$ cat src/rtl/lbike_pkg.sv
// Shared constants for the light-bike game: direction encoding, PS/2 set-2 scan codes,
// prefix-decoder states and the opposite-direction helper.
package lbike_pkg;

  localparam logic [1:0] UP    = 2'b00;
  localparam logic [1:0] RIGHT = 2'b01;
  localparam logic [1:0] DOWN  = 2'b10;
  localparam logic [1:0] LEFT  = 2'b11;

  localparam logic [7:0] KC_W     = 8'h1D;
  localparam logic [7:0] KC_S     = 8'h1B;
  localparam logic [7:0] KC_A     = 8'h1C;
  localparam logic [7:0] KC_D     = 8'h23;
  localparam logic [7:0] KC_UP    = 8'h75;
  localparam logic [7:0] KC_DOWN  = 8'h72;
  localparam logic [7:0] KC_LEFT  = 8'h6B;
  localparam logic [7:0] KC_RIGHT = 8'h74;
  localparam logic [7:0] KC_SPACE = 8'h29;
  localparam logic [7:0] KC_ESC   = 8'h76;
  localparam logic [7:0] KC_EXT   = 8'hE0;
  localparam logic [7:0] KC_BRK   = 8'hF0;

  typedef enum logic [1:0] {
    IDLE    = 2'b00,
    EXT     = 2'b01,
    BRK     = 2'b10,
    EXT_BRK = 2'b11
  } pfx_state_t;

  function automatic logic [1:0] opposite(input logic [1:0] d);
    return d ^ 2'b10;
  endfunction

endpackage

$ cat src/rtl/sync_edge.sv
// Two-flop synchronizer for an asynchronous level, plus a one-cycle rising-edge pulse.
// rise is high in the cycle after the second stage first sees the level high.
module sync_edge (
  input  logic clk,
  input  logic reset,
  input  logic din,
  output logic rise
);

  logic s1;
  logic s2;
  logic prev;

  always_ff @(posedge clk) begin
    if (!reset) begin
      s1   <= 1'b0;
      s2   <= 1'b0;
      prev <= 1'b0;
    end else begin
      s1   <= din;
      s2   <= s1;
      prev <= s2;
    end
  end

  assign rise = s2 & ~prev;

endmodule

$ cat src/rtl/ps2_cmd_decoder.sv
// PS/2 scan-code to game-command decoder: capture 3 edges after scan_ready rises, decode 1 later;
// read acknowledges each capture, direction changes commit only on tick.
module ps2_cmd_decoder
  import lbike_pkg::*;
#(
  parameter bit         NO_REVERSE  = 1'b1,
  parameter logic [1:0] P1_INIT_DIR = 2'b01,
  parameter logic [1:0] P2_INIT_DIR = 2'b11
) (
  input  logic       clk,
  input  logic       reset,
  input  logic       scan_ready,
  input  logic [7:0] scan_code,
  output logic       read,
  input  logic       tick,
  input  logic       init_dirs,
  output logic [1:0] p1_dir,
  output logic [1:0] p2_dir,
  output logic       start_req,
  output logic       esc_pulse,
  output logic [7:0] last_code
);

  logic       code_rise;
  pfx_state_t state_q;
  pfx_state_t state_d;

  logic       p1_hit;
  logic [1:0] p1_code_dir;
  logic       p2_hit;
  logic [1:0] p2_code_dir;

  logic       p1_act;
  logic       p2_act;
  logic       start_set;
  logic       esc_set;

  logic [1:0] p1_pend;
  logic [1:0] p2_pend;
  logic [1:0] p1_ref;
  logic [1:0] p2_ref;
  logic       p1_ok;
  logic       p2_ok;

  sync_edge u_sync (
    .clk   (clk),
    .reset (reset),
    .din   (scan_ready),
    .rise  (code_rise)
  );

  // read doubles as the "last_code holds a fresh code" strobe for the decoder
  always_ff @(posedge clk) begin
    if (!reset) begin
      last_code <= 8'h00;
      read      <= 1'b0;
    end else begin
      read <= code_rise;
      if (code_rise) begin
        last_code <= scan_code;
      end
    end
  end

  always_comb begin
    p1_hit      = 1'b1;
    p1_code_dir = UP;
    case (last_code)
      KC_W:    p1_code_dir = UP;
      KC_S:    p1_code_dir = DOWN;
      KC_A:    p1_code_dir = LEFT;
      KC_D:    p1_code_dir = RIGHT;
      default: p1_hit      = 1'b0;
    endcase
  end

  always_comb begin
    p2_hit      = 1'b1;
    p2_code_dir = UP;
    case (last_code)
      KC_UP:    p2_code_dir = UP;
      KC_DOWN:  p2_code_dir = DOWN;
      KC_LEFT:  p2_code_dir = LEFT;
      KC_RIGHT: p2_code_dir = RIGHT;
      default:  p2_hit      = 1'b0;
    endcase
  end

  always_ff @(posedge clk) begin
    if (!reset) begin
      state_q <= IDLE;
    end else begin
      state_q <= state_d;
    end
  end

  always_comb begin
    state_d   = state_q;
    p1_act    = 1'b0;
    p2_act    = 1'b0;
    start_set = 1'b0;
    esc_set   = 1'b0;
    case (state_q)
      IDLE: begin
        if (read) begin
          if (last_code == KC_EXT) begin
            state_d = EXT;
          end else if (last_code == KC_BRK) begin
            state_d = BRK;
          end else begin
            p1_act    = p1_hit;
            p2_act    = p2_hit;
            start_set = (last_code == KC_SPACE);
            esc_set   = (last_code == KC_ESC);
          end
        end
      end
      EXT: begin
        if (read) begin
          if (last_code == KC_BRK) begin
            state_d = EXT_BRK;
          end else if (last_code == KC_EXT) begin
            state_d = EXT;
          end else begin
            state_d = IDLE;
            p2_act  = p2_hit;
          end
        end
      end
      BRK, EXT_BRK: begin
        if (read) begin
          state_d = IDLE;
        end
      end
      default: state_d = IDLE;
    endcase
  end

  // on a tick the pending value is what becomes committed, so it is the value a reversal is judged against
  assign p1_ref = tick ? p1_pend : p1_dir;
  assign p2_ref = tick ? p2_pend : p2_dir;
  assign p1_ok  = !(NO_REVERSE && (p1_code_dir == opposite(p1_ref)));
  assign p2_ok  = !(NO_REVERSE && (p2_code_dir == opposite(p2_ref)));

  always_ff @(posedge clk) begin
    if (!reset) begin
      p1_pend   <= P1_INIT_DIR;
      p2_pend   <= P2_INIT_DIR;
      p1_dir    <= P1_INIT_DIR;
      p2_dir    <= P2_INIT_DIR;
      start_req <= 1'b0;
      esc_pulse <= 1'b0;
    end else begin
      esc_pulse <= esc_set;
      if (start_set) begin
        start_req <= 1'b1;
      end else if (tick) begin
        start_req <= 1'b0;
      end
      if (init_dirs) begin
        p1_pend <= P1_INIT_DIR;
        p2_pend <= P2_INIT_DIR;
        p1_dir  <= P1_INIT_DIR;
        p2_dir  <= P2_INIT_DIR;
      end else begin
        if (tick) begin
          p1_dir <= p1_pend;
          p2_dir <= p2_pend;
        end
        if (p1_act && p1_ok) begin
          p1_pend <= p1_code_dir;
        end
        if (p2_act && p2_ok) begin
          p2_pend <= p2_code_dir;
        end
      end
    end
  end

endmodule

$ cat config.mk
export PLATFORM = asap7
export DESIGN_NAME = ps2_cmd_decoder
export DESIGN_NICKNAME = d
export VERILOG_FILES = /design/src/rtl/lbike_pkg.sv /design/src/rtl/sync_edge.sv /design/src/rtl/ps2_cmd_decoder.sv
export SDC_FILE = /design/constraint.sdc
export NUM_CORES = 1
export LEC_CHECK = 0
export ABC_AREA = 1
export BUFFER_PORTS_ARGS = -buffer_cell BUFx3_ASAP7_75t_R
export CORE_UTILIZATION = 59
export CORNER = BC
export CTS_BUF_LIST = BUFx8_ASAP7_75t_R
export DETAILED_ROUTE_END_ITERATION = 6
export PLACE_DENSITY_LB_ADDON = 0.05
export SYNTH_ARGS = -nofsm -noshare
export SYNTH_HDL_FRONTEND = slang
export SYNTH_HIERARCHICAL = 1
export SYNTH_MINIMUM_KEEP_SIZE = 0
export SYNTH_SLANG_ARGS = --single-unit
export TNS_END_PERCENT = 20
$ cat constraint.sdc
# times in ps, capacitances in fF
create_clock -name clk -period 270 [get_ports clk]
set_input_delay 40.5 -clock clk [delete_from_list [all_inputs] [get_ports clk]]
set_output_delay 40.5 -clock clk [all_outputs]
set_load 2 [all_outputs]
==> impl_summary.txt, run 1 <==
----------------------------------------------------
[Floorplan]
  Std cell rows ... 24
  Area of the die ... 73.6 sq um
  Effective utilization at floorplan ... 0.603
  Die extent in y ... 8.58 um
  Horizontal extent of the die ... 8.58 um
  I/O pin count ... 28
  Area of the core region ... 42.3 sq um

[Power]
  Switching power summed over all nets ... 0.0813 mW
  Combinational fraction of design power ... 0.165
  Relative contribution of sequential cells to total power ... 0.497
  Part of the total power dissipated in the clock network ... 0.337
  Maximum resistive drop on vdd ... 3.11 mV
  Static leakage ... 20.0 nW
  Switching part of the total power ... 0.277
  Internal ... 0.212 mW
  Final Power ... 0.293 mW
  Cell area power density ... 10,000 nW/um^2

[Hold path]
  Worst hold path depth ... 2
  Hold Startpoint ... scan_ready
  Kind of path behind the tightest hold check ... input pin to flop
  Worst-case hold path end point ... u_sync/s1

[Critical path]
  Maximum fanout along the worst path ... 6
  Reg-to-reg critical path startpoint ... last_code[0]
  Arrival time worst endpoint ... 229 ps
  Reg2reg end ... p1_pend[1]
  Max stage delay cell, worst path ... DFFHQNx1
  Startpoint-to-endpoint class of the critical path ... flop to flop
  Crit path capture type ... flop
  Register-to-Register Setup Slack ... 66 ps
  Cell breakdown of the critical path ... NAND2x1, NOR2x1, NAND2x2, NAND2x2, XOR2x1, OAI21x1, NAND2x1, AOI21x1
  Sort of element at the start of the critical path ... flop
  Count of cells along the worst register-to-register path ... 8
  Required time at the endpoint of the critical path ... 295 ps
  Delay contributed by the slowest stage of the critical path ... 62 ps

[Clock tree]
  Clock latency at the later pin of the worst-skew pair ... 36 ps
  Hold buffer count at CTS ... 0
  Resized cells post-CTS ... 0
  Cell at the root of the clock tree ... BUFx8
  Clock tree from TritonCTS ... built
  CTS H-tree lvls ... 1
  CTS max path bufs ... 2
  Clk slew on worst S/H paths ... 15 ps
  Sinks on the clock net ... 24
  Buffers inserted during post-CTS setup optimization ... 0
  Inserted Clock Buffers ... 3

[Detailed routing]
  Post-route antenna net violation count ... 0
  Total routed wirelength ... 402 um
  Routed length on M4 ... 20 um
  First-pass detailed-route iteration total ... 4
  Via count normalized by instance count ... 5.47
  Routed via count ... 1,569
  Initial DRC count ... 12
  M3 routed WL ... 217 um
  Routed length per placed instance ... 1.40 um
  DRC viols ... 0
  Routed length on M2 ... 152 um

[Finish]
  # nets final ... 253
  Count of antenna diodes in the layout ... 0
  Area taken by multi-input logic gates ... 15.7 sq um
  Area taken by flip-flops and latches ... 7.00 sq um
  Fillers ... 231
  Share of layout cells above drive strength 1 ... 0.397
  Area grow syn2layout ... 14.8%

[Placement]
  Placer Congestion ... 0.499
  Place WS ... 61.9 ps
  Estimated wirelength of the detail-placed design ... 347 um
  Buffers added on ports ... 27

[Timing]
  Final critical delay including setup and external delays ... 204 ps
  RSZ-0062 raised after global routing ... no
  Slew margin rel. ... 0.747
  Post-route clock skew ... 2.44 ps
  Total count of hold-check failures in the final report ... 0
  Setup total negative slack ... 0 ps
  Post-Route Hold Slack ... 13.8 ps
  Final critical-path setup slack ... 65.7 ps
  Fmax ... 4890 MHz
  Final Max Slew Viols ... 0
  Count of endpoints failing setup in the final report ... 0
  Period Utilization, post-route ... 0.757
  Least-Margin Pin Slew ... 80.9 ps

[Status]
  Outcome ... complete, no violations

[Synthesis]
  Post-synthesis cell count ... 213
  YS warnings ... 33
  Number of register bits inferred by synthesis ... 24
  Adder-Cell Fraction of Synth Area ... 0
  Count of different cell masters after synthesis ... 27
  Synthesized-area fraction occupied by xor and xnor cells ... 0.0325
  Sequential cell area fraction in the yosys report ... 0.274
  Avg Synthesized Cell Area ... 0.120 sq um
  Post-synthesis instance area ... 25.5 sq um
  Simple-Gate Fraction of Synth Area ... 0.402
  Combinational family with the most area after synthesis ... simple AND/OR/NAND/NOR gates
  Fraction of the mapped netlist area in compound gates ... 0.182
  Post-Syn Nets ... 226

[GRT]
  Pin count of the biggest net entering global routing ... 16
  Number of global-route vias before repair ... 1,634
  Global-route total usage across every layer ... 0.0741
  First-pass GRT wire length ... 716 um
  Remaining global-route overflow ... 0

[Run]
  # Max-Cap Violations ... 0

----------------------------------------------------
## power by group through the flow
stage	Combinational, mW	Clock, mW	Sequential, mW
after detailed placement	0.0486	0	0.150
after global routing	0.0507	0.104	0.146
after CTS	0.0488	0.100	0.146
after floorplan	0.0409	0	0.147
final	0.0485	0.0990	0.146
after global placement	0.0481	0	0.150
## worst max path at each step
stage / end / start / cells past startpoint
2_1_floorplan: p1_pend[0] / last_code[4] / 8
3_3_place_gp: p1_pend[0] / last_code[0] / 8
3_5_place_dp: p1_pend[0] / last_code[0] / 8
4_1_cts: p1_pend[1] / last_code[0] / 8
5_1_grt: p1_pend[1] / last_code[0] / 8
6_report: p1_pend[1] / last_code[0] / 8
## state kept, by name (all words and copies together) (netlist names)
register     flops
p1_pend          2
esc_pulse        1
start_req        1
read             1
p2_dir           2
last_code        8
p1_dir           2
u_sync/s2        1
u_sync/prev      1
u_sync/s1        1
p2_pend          2
state_q          2
## through the flow
stage                     area, sq um  std cells  utilization
after CTS                        29.3        287        0.692
after global routing             29.3        287        0.692
after detailed placement         28.7        283        0.678
after global placement           28.7        283        0.678
final                            29.3        287        0.692
after floorplan                  25.5        213            -
## cells in the mapped netlist
library cell | number | area [sq um]
NAND3x1 | 4 | 0.642
OAI21x1 | 9 | 1.05
AO32x1 | 1 | 0.117
XOR2x1 | 2 | 0.350
INVx4 | 3 | 0.262
XNOR2x2 | 1 | 0.160
NAND2x1 | 29 | 2.54
AND2x4 | 1 | 0.146
INVx3 | 2 | 0.146
OA211x2 | 1 | 0.117
AND3x1 | 3 | 0.262
NOR2x1 | 25 | 2.19
NAND2x2 | 18 | 2.62
NOR2x2 | 6 | 0.875
INVx8 | 1 | 0.146
DFFHQNx1 | 24 | 7.00
AO21x1 | 4 | 0.350
BUFx6f | 3 | 0.437
OR4x1 | 1 | 0.102
AND4x1 | 1 | 0.102
OA21x2 | 17 | 1.74
INVx1 | 30 | 1.31
BUFx2 | 2 | 0.146
INVx6 | 3 | 0.350
AND2x2 | 9 | 0.787
AOI21x1 | 11 | 1.28
XOR2x2 | 2 | 0.321
## cell usage in the layout, fill, tap and decap left out
cell type / n
NOR2x1: 25
INVx3: 3
OAI21x1: 9
OA211x2: 1
DFFHQNx1: 24
OR4x1: 1
AO32x1: 1
NOR2x2: 6
AND3x1: 3
NAND2x2: 18
BUFx8: 3
OA21x2: 17
INVx6: 3
NAND2x1: 29
INVx4: 3
BUFx3: 27
XOR2x1: 2
NAND3x1: 4
INVx8: 1
AND2x2: 9
AND4x1: 1
AND2x4: 1
INVx1: 30
XNOR2x2: 1
XOR2x2: 2
AO21x1: 4
AOI21x1: 11
## cells by family (layout without fill, tap and decap cells)
kind of cell	after synthesis	in the layout
AOI/OAI and AO/OA	43	43
xor gates and xnor gates	5	5
buffers and inverters	44	70
DFF	24	24
and+or+nand+nor	97	97
## worst max-delay path, delay by kind of cell (launching register included)
family	cells	cell delay [ps]
xor+xnor	1	20
flops	1	62
compound gates	2	23
simple gates	5	87
## area by class of cell
| class | instances | share of cell area |
|---|---|---|
| well taps | 48 | 0.0477 |
| clock inverters | 1 | 0.00249 |
| inverters | 39 | 0.0756 |
| repair buffers | 27 | 0.0806 |
| flip-flops and latches | 24 | 0.239 |
| clock buffers | 3 | 0.0179 |
| multi-input cells | 145 | 0.537 |
## layer usage
layer	track usage	part of all wire
M3	0.162	0.54
M5	0.0236	0.027
M7	0	0
M2	0.151	0.38
M6	0	0
M4	0.0187	0.050
Note: power is estimated with default switching activity, not from simulation.
==> inputs of run 2 (changes only) <==
Settings changed: CORE_UTILIZATION 59 to 54.
Clock period 270 ps to 170 ps, I/O delays scaled along.
==> run 2 against run 1 <==
  * Critical endpoint is now p2_pend[0]
  * Non-clock buffer count grew 37
  * Sequential share of layout area shrank 2.5 points
  * Largest power group unchanged
  * Via count grew 15%
  * Highest routed layer unchanged
  * The flow now finishes with violations (negative setup slack)
  * Die area grew 7.1%
  * Global-route usage grew 0.59 points
  * Sequential cell count is the same
  * Critical path depth is the same
  * Total power grew 66%
==> impl_summary.txt, run 2 (synthesis gave the netlist of run 1 again) <==
----------------------------------------------------
[Status]
  Outcome ... complete, but fails checks
  Violations in the final reports ... negative setup slack

[Finish]
  Fillers ... 264
  Max reg flops ... 8
  Post-route non-filler standard cell count ... 326
  Area grow syn2layout ... 29.6%
  # nets final ... 290
  Share of layout cells above drive strength 1 ... 0.507
  Most common library cell in the layout ignoring fill and taps ... BUFx3
  Count of antenna diodes in the layout ... 0
  Commonest non-fill, non-tap cells in the layout ... BUFx3 (58), INVx1 (30), NAND2x1 (29)
  Most flop-heavy register ... last_code
  Utilization after layout ... 0.721

[Power]
  Combinational fraction of design power ... 0.208
  Static leakage ... 25.1 nW
  Cell area power density ... 14,700 nW/um^2
  Internal ... 0.352 mW
  Switching part of the total power ... 0.277
  Part of the total power dissipated in the clock network ... 0.324
  Relative contribution of sequential cells to total power ... 0.468
  Maximum resistive drop on vdd ... 4.17 mV
  Switching power summed over all nets ... 0.135 mW

[GRT]
  Remaining global-route overflow ... 0
  Number of global-route vias before repair ... 1,878
  First-pass GRT wire length ... 794 um
  Global-route total usage across every layer ... 0.0800
  Pin count of the biggest net entering global routing ... 15

[Critical path]
  Maximum fanout along the worst path ... 4
  Reg-to-reg critical path startpoint ... last_code[4]
  Register-to-Register Setup Slack ... -15 ps
  Startpoint-to-endpoint class of the critical path ... flop to flop
  Cell breakdown of the critical path ... NAND2x2, NOR2x2, NAND2x2, NAND2x2, XOR2x2, OAI21x1, NAND2x1, NAND2x2
  Reg2reg end ... p2_pend[0]
  Required time at the endpoint of the critical path ... 198 ps
  Count of cells along the worst register-to-register path ... 8
  Arrival time worst endpoint ... 213 ps
  Sort of element at the start of the critical path ... flop
  Delay contributed by the slowest stage of the critical path ... 57 ps
  Max stage delay cell, worst path ... DFFHQNx2
  Cell seen most often among critical-path stages ... NAND2x2
  Crit path capture type ... flop

[Hold path]
  Kind of path behind the tightest hold check ... input pin to flop
  Worst-case hold path end point ... last_code[3]
  Hold Startpoint ... scan_code[3]
  Worst hold path depth ... 2

[Timing]
  Final critical delay including setup and external delays ... 185 ps
  RSZ-0062 raised after global routing ... yes
  Final Max Slew Viols ... 0
  Count of endpoints failing setup in the final report ... 4
  Period Utilization, post-route ... 1.09
  Post-route clock skew ... 1.49 ps
  Final critical-path setup slack ... -14.8 ps
  Least-Margin Pin Slew ... 52.1 ps
  Slew margin rel. ... 0.837
  Fmax ... 5410 MHz
  Total count of hold-check failures in the final report ... 0

[Detailed routing]
  Via count normalized by instance count ... 5.52
  First-pass detailed-route iteration total ... 4
  Initial DRC count ... 28
  Post-route antenna net violation count ... 0
  Routed length per placed instance ... 1.44 um
  Total routed wirelength ... 471 um
  Routed via count ... 1,801
  DRC viols ... 0

[Clock tree]
  Clock tree from TritonCTS ... built
  Sinks on the clock net ... 24
  CTS H-tree lvls ... 1
  Clk slew on worst S/H paths ... 14 ps
  Clock latency at the later pin of the worst-skew pair ... 35 ps
  CTS max path bufs ... 2
  Inserted Clock Buffers ... 3
  Cell at the root of the clock tree ... BUFx8

[Placement]
  Buffers added on ports ... 27
  Cells after DPL ... 318
  Estimated wirelength of the detail-placed design ... 401 um
  Placer Congestion ... 0.518

[Floorplan]
  Horizontal extent of the die ... 8.88 um
  Effective utilization at floorplan ... 0.556
  Area of the core region ... 45.9 sq um
  Std cell rows ... 25
  Area of the die ... 78.8 sq um
  Die extent in y ... 8.88 um
  I/O pin count ... 28

[Run]
  # Max-Cap Violations ... 0

----------------------------------------------------
==> run 2: cell types whose count changed in the layout (fill, tap and decap cells not counted) <==
cell and change:
BUFx6f +5, NOR2x2 +2, DFFHQNx1 -6, BUFx3 +31
BUFx2 +1, DFFHQNx2 +6, NOR2x1 -2
==> run 2: worst max path at each step <==
stage | from | slack [ps] | end | cells past startpoint
6_report | last_code[4] | -15 | p2_pend[0] | 8
5_1_grt | last_code[4] | -20 | p2_pend[0] | 8
4_1_cts | last_code[0] | -14 | p1_pend[1] | 11
3_5_place_dp | last_code[0] | -23 | p1_pend[0] | 11
3_3_place_gp | last_code[0] | -18 | p1_pend[0] | 11
2_1_floorplan | last_code[4] | -16 | p1_pend[0] | 9
==> run 2: area by class of cell <==
type                            count  area, sq um  share of cell area
Multi-Input combinational cell    145         15.9               0.479
Sequential cell                    24         7.09               0.214
Timing Repair Buffer               64         5.88               0.178
Inverter                           39         2.22              0.0670
Tap cell                           50         1.46              0.0441
Clock buffer                        3        0.525              0.0159
Clock inverter                      1       0.0729             0.00220
==> run 2: what timing repair did <==
item / 4_1_cts / 5_1_grt
endpoints found under the hold margin: 1 / 0
pin swaps: 6 / 6
gates resized for setup: 1 / 1
hold buffers: 1 / 0
setup buffers: 1 / 2
endpoints found under the setup margin: 4 / 6
==> run 2: power groups by stage <==
stage	Combinational [mW]	Sequential, mW	Clock, mW
finish	0.102	0.228	0.158
global route	0.106	0.228	0.165
CTS	0.101	0.228	0.161
detailed placement	0.0987	0.235	0
global placement	0.0975	0.235	0
floorplan	0.0656	0.234	0
==> run 2: worst max-delay path: cells and delay by family, from the launching register on <==
kind,cells,cell delay [ps]
XOR/XNOR,1,21
AND/OR/NAND/NOR,6,83
flip-flops,1,57
AO/OA/AOI/OAI,1,13
==> run 2: through the flow <==
step                worst slack (ps)  power [mW]  hold slack (ps)  area [sq um]  TNS (ps)
finish                         -14.8       0.488             3.57          33.1     -54.5
CTS                            -14.1       0.489             3.15          32.8     -53.9
global route                   -20.4       0.499             2.80          33.1     -79.7
detailed placement             -22.7       0.334             37.8          32.0     -90.1
floorplan                      -15.6       0.300             24.3          25.7     -56.7
global placement               -18.1       0.333             36.3          32.0     -68.7
==> run 2: routing by layer <==
metal,global-route usage,routed length [um],vias up
M4,0.0248,34,14
M2,0.149,162,942
M7,0,0,-
M5,0.0210,11,0
M1,-,-,774
M3,0.188,263,71
M6,0,0,0
==> inputs of run 3 (changes only) <==
Settings changed: CTS_BUF_LIST BUFx8_ASAP7_75t_R to BUFx4_ASAP7_75t_R BUFx8_ASAP7_75t_R.
==> run 3 against run 2 <==
  * The run still ends with negative setup slack unresolved
  * Wire length down 0.64%
  * Non-clock buffer count up 6
  * Setup slack worse by 0.98 ps
  * Hold slack worse by 1.3 ps
  * Largest power group unchanged
  * Highest routed layer unchanged
  * Global-route usage about the same
  * Cell area up 0.75%
  * Critical path depth up 3
  * Largest cell class unchanged
  * Sequential share of layout area down 0.16 points
  * Critical endpoint is now p1_pend[1]
==> impl_summary.txt, run 3 (synthesis gave the netlist of run 1 again) <==
----------------------------------------------------
[Status]
  Outcome ... complete, but fails checks
  Violations in the final reports ... negative setup slack

[GRT]
  Global-route total usage across every layer ... 0.0796
  Number of global-route vias before repair ... 1,885
  Pin count of the biggest net entering global routing ... 15
  Remaining global-route overflow ... 0
  First-pass GRT wire length ... 797 um

[Power]
  Cell area power density ... 13,500 nW/um^2
  Final Power ... 0.450 mW
  Maximum resistive drop on vdd ... 3.72 mV
  Static leakage ... 25.0 nW

[Critical path]
  Delay contributed by the slowest stage of the critical path ... 51 ps
  Setup crit start ... last_code[0]
  Required time at the endpoint of the critical path ... 200 ps
  Arrival time worst endpoint ... 216 ps
  Crit path capture type ... flop
  Reg2reg end ... p1_pend[1]
  Number of buffer and inverter stages on the critical path ... 3
  Reg-to-reg critical path startpoint ... last_code[0]
  Cell breakdown of the critical path ... BUFx6f, INVx6, NAND2x2, NOR2x1, NAND2x2, NAND2x2, BUFx3, OAI21x1, AOI21x1, NAND2x1, AOI21x1
  Kind of cell with the highest combined delay on the critical path ... simple AND/OR/NAND/NOR gates
  Sort of element at the start of the critical path ... flop
  Register-to-Register Setup Slack ... -16 ps
  Count of cells along the worst register-to-register path ... 11
  Startpoint-to-endpoint class of the critical path ... flop to flop
  Max stage delay cell, worst path ... DFFHQNx2
  Cell seen most often among critical-path stages ... NAND2x2
  Maximum fanout along the worst path ... 4

[Clock tree]
  CTS H-tree lvls ... 1
  Sinks on the clock net ... 24
  Clock tree from TritonCTS ... built
  Inserted Clock Buffers ... 3
  Clk slew on worst S/H paths ... 21 ps
  Cell at the root of the clock tree ... BUFx4
  Clock latency at the later pin of the worst-skew pair ... 41 ps
  CTS max path bufs ... 2

[Finish]
  Most common library cell in the layout ignoring fill and taps ... BUFx3
  Utilization after layout ... 0.726
  Max reg flops ... 8
  Share of layout cells above drive strength 1 ... 0.521
  Most flop-heavy register ... last_code
  Area taken by flip-flops and latches ... 7.09 sq um
  Commonest non-fill, non-tap cells in the layout ... BUFx3 (56), INVx1 (30), NAND2x1 (28)
  Area grow syn2layout ... 30.5%
  # nets final ... 296
  Area taken by multi-input logic gates ... 15.9 sq um
  Final Instance Area ... 33.3 sq um
  Count of antenna diodes in the layout ... 0
  Post-route non-filler standard cell count ... 332
  Fillers ... 265

[Timing]
  Final critical delay including setup and external delays ... 186 ps
  Final critical-path setup slack ... -15.8 ps
  Count of endpoints failing setup in the final report ... 5
  Total count of hold-check failures in the final report ... 0
  Setup total negative slack ... -62.7 ps
  Slew margin rel. ... 0.842
  Least-Margin Pin Slew ... 50.7 ps
  Final Max Slew Viols ... 0
  Period Utilization, post-route ... 1.09
  RSZ-0062 raised after global routing ... yes
  Post-Route Hold Slack ... 2.30 ps
  Fmax ... 5380 MHz
  Post-route clock skew ... 2.15 ps

[Floorplan]
  Area of the die ... 78.8 sq um
  Std cell rows ... 25
  I/O pin count ... 28
  Die extent in y ... 8.88 um
  Effective utilization at floorplan ... 0.556
  Area of the core region ... 45.9 sq um
  Horizontal extent of the die ... 8.88 um

[Detailed routing]
  DRC viols ... 0
  Routed length on M4 ... 31 um
  Via count normalized by instance count ... 5.38
  M3 routed WL ... 263 um
  Routed via count ... 1,787
  Routed length on M2 ... 162 um
  Total routed wirelength ... 468 um
  First-pass detailed-route iteration total ... 4
  Routed length per placed instance ... 1.41 um
  Post-route antenna net violation count ... 0
  Initial DRC count ... 24
  Top routing layer used ... M5

[Hold path]
  Worst-case hold path end point ... p2_dir[1]
  Worst hold path depth ... 3
  Hold Startpoint ... init_dirs
  Kind of path behind the tightest hold check ... input pin to flop

[Placement]
  Place WS ... -22.7 ps
  Cells after DPL ... 318
  Estimated wirelength of the detail-placed design ... 401 um
  Cell area after placement ... 32.0 sq um
  Placer Congestion ... 0.518
  Buffers added on ports ... 27

[Run]
  # Max-Cap Violations ... 0

----------------------------------------------------
## run 3: cell count changes in the layout (fill, tap and decap cells not counted)
cell and change:
BUFx2 +8, BUFx4 +3, BUFx8 -3, BUFx3 -2, NAND2x1 -1, NAND2x2 +1
## run 3: power by group
group	switching [mW]	internal [mW]	total (mW)
registers	0.00894	0.218	0.227
clock network	0.0721	0.0460	0.118
logic	0.0531	0.0519	0.105
total	0.134	0.316	0.450
## run 3: cell type report
cell class	count	share of cell area
inverter	39	0.0665
timing repair buffer	70	0.188
clock buffer	3	0.00918
multi-input combinational	145	0.477
clock inverter	1	0.00219
tap	50	0.0437
sequential	24	0.213
## run 3: worst reg2reg max path: cells and delay by family, from the launching register on
family                 cells  stage delay [ps]
buffers and inverters      3               40
and+or+nand+nor            5               53
DFF                        1               51
AOI/OAI and AO/OA          3               32
## run 3: repair_timing
action                     4_1_cts  5_1_grt
pin swaps                        6        0
setup endpoints to repair        6        8
hold buffers                     9        0
gates resized for setup          2        2
setup buffers                    1        0
hold endpoints to repair         9        0
## run 3: how the worst max path moves through the flow
stage,end,slack (ps),cells after the start
5_1_grt,p2_pend[0],-23,8
3_3_place_gp,p1_pend[0],-18,11
6_report,p1_pend[1],-16,11
2_1_floorplan,p1_pend[0],-16,9
3_5_place_dp,p1_pend[0],-23,11
4_1_cts,p1_pend[1],-15,8
## run 3: metal layers
metal	GRT usage	vias up
M7	0	-
M6	0	0
M5	0.0194	0
M4	0.0254	12
M3	0.187	65
M2	0.149	924
M1	-	786
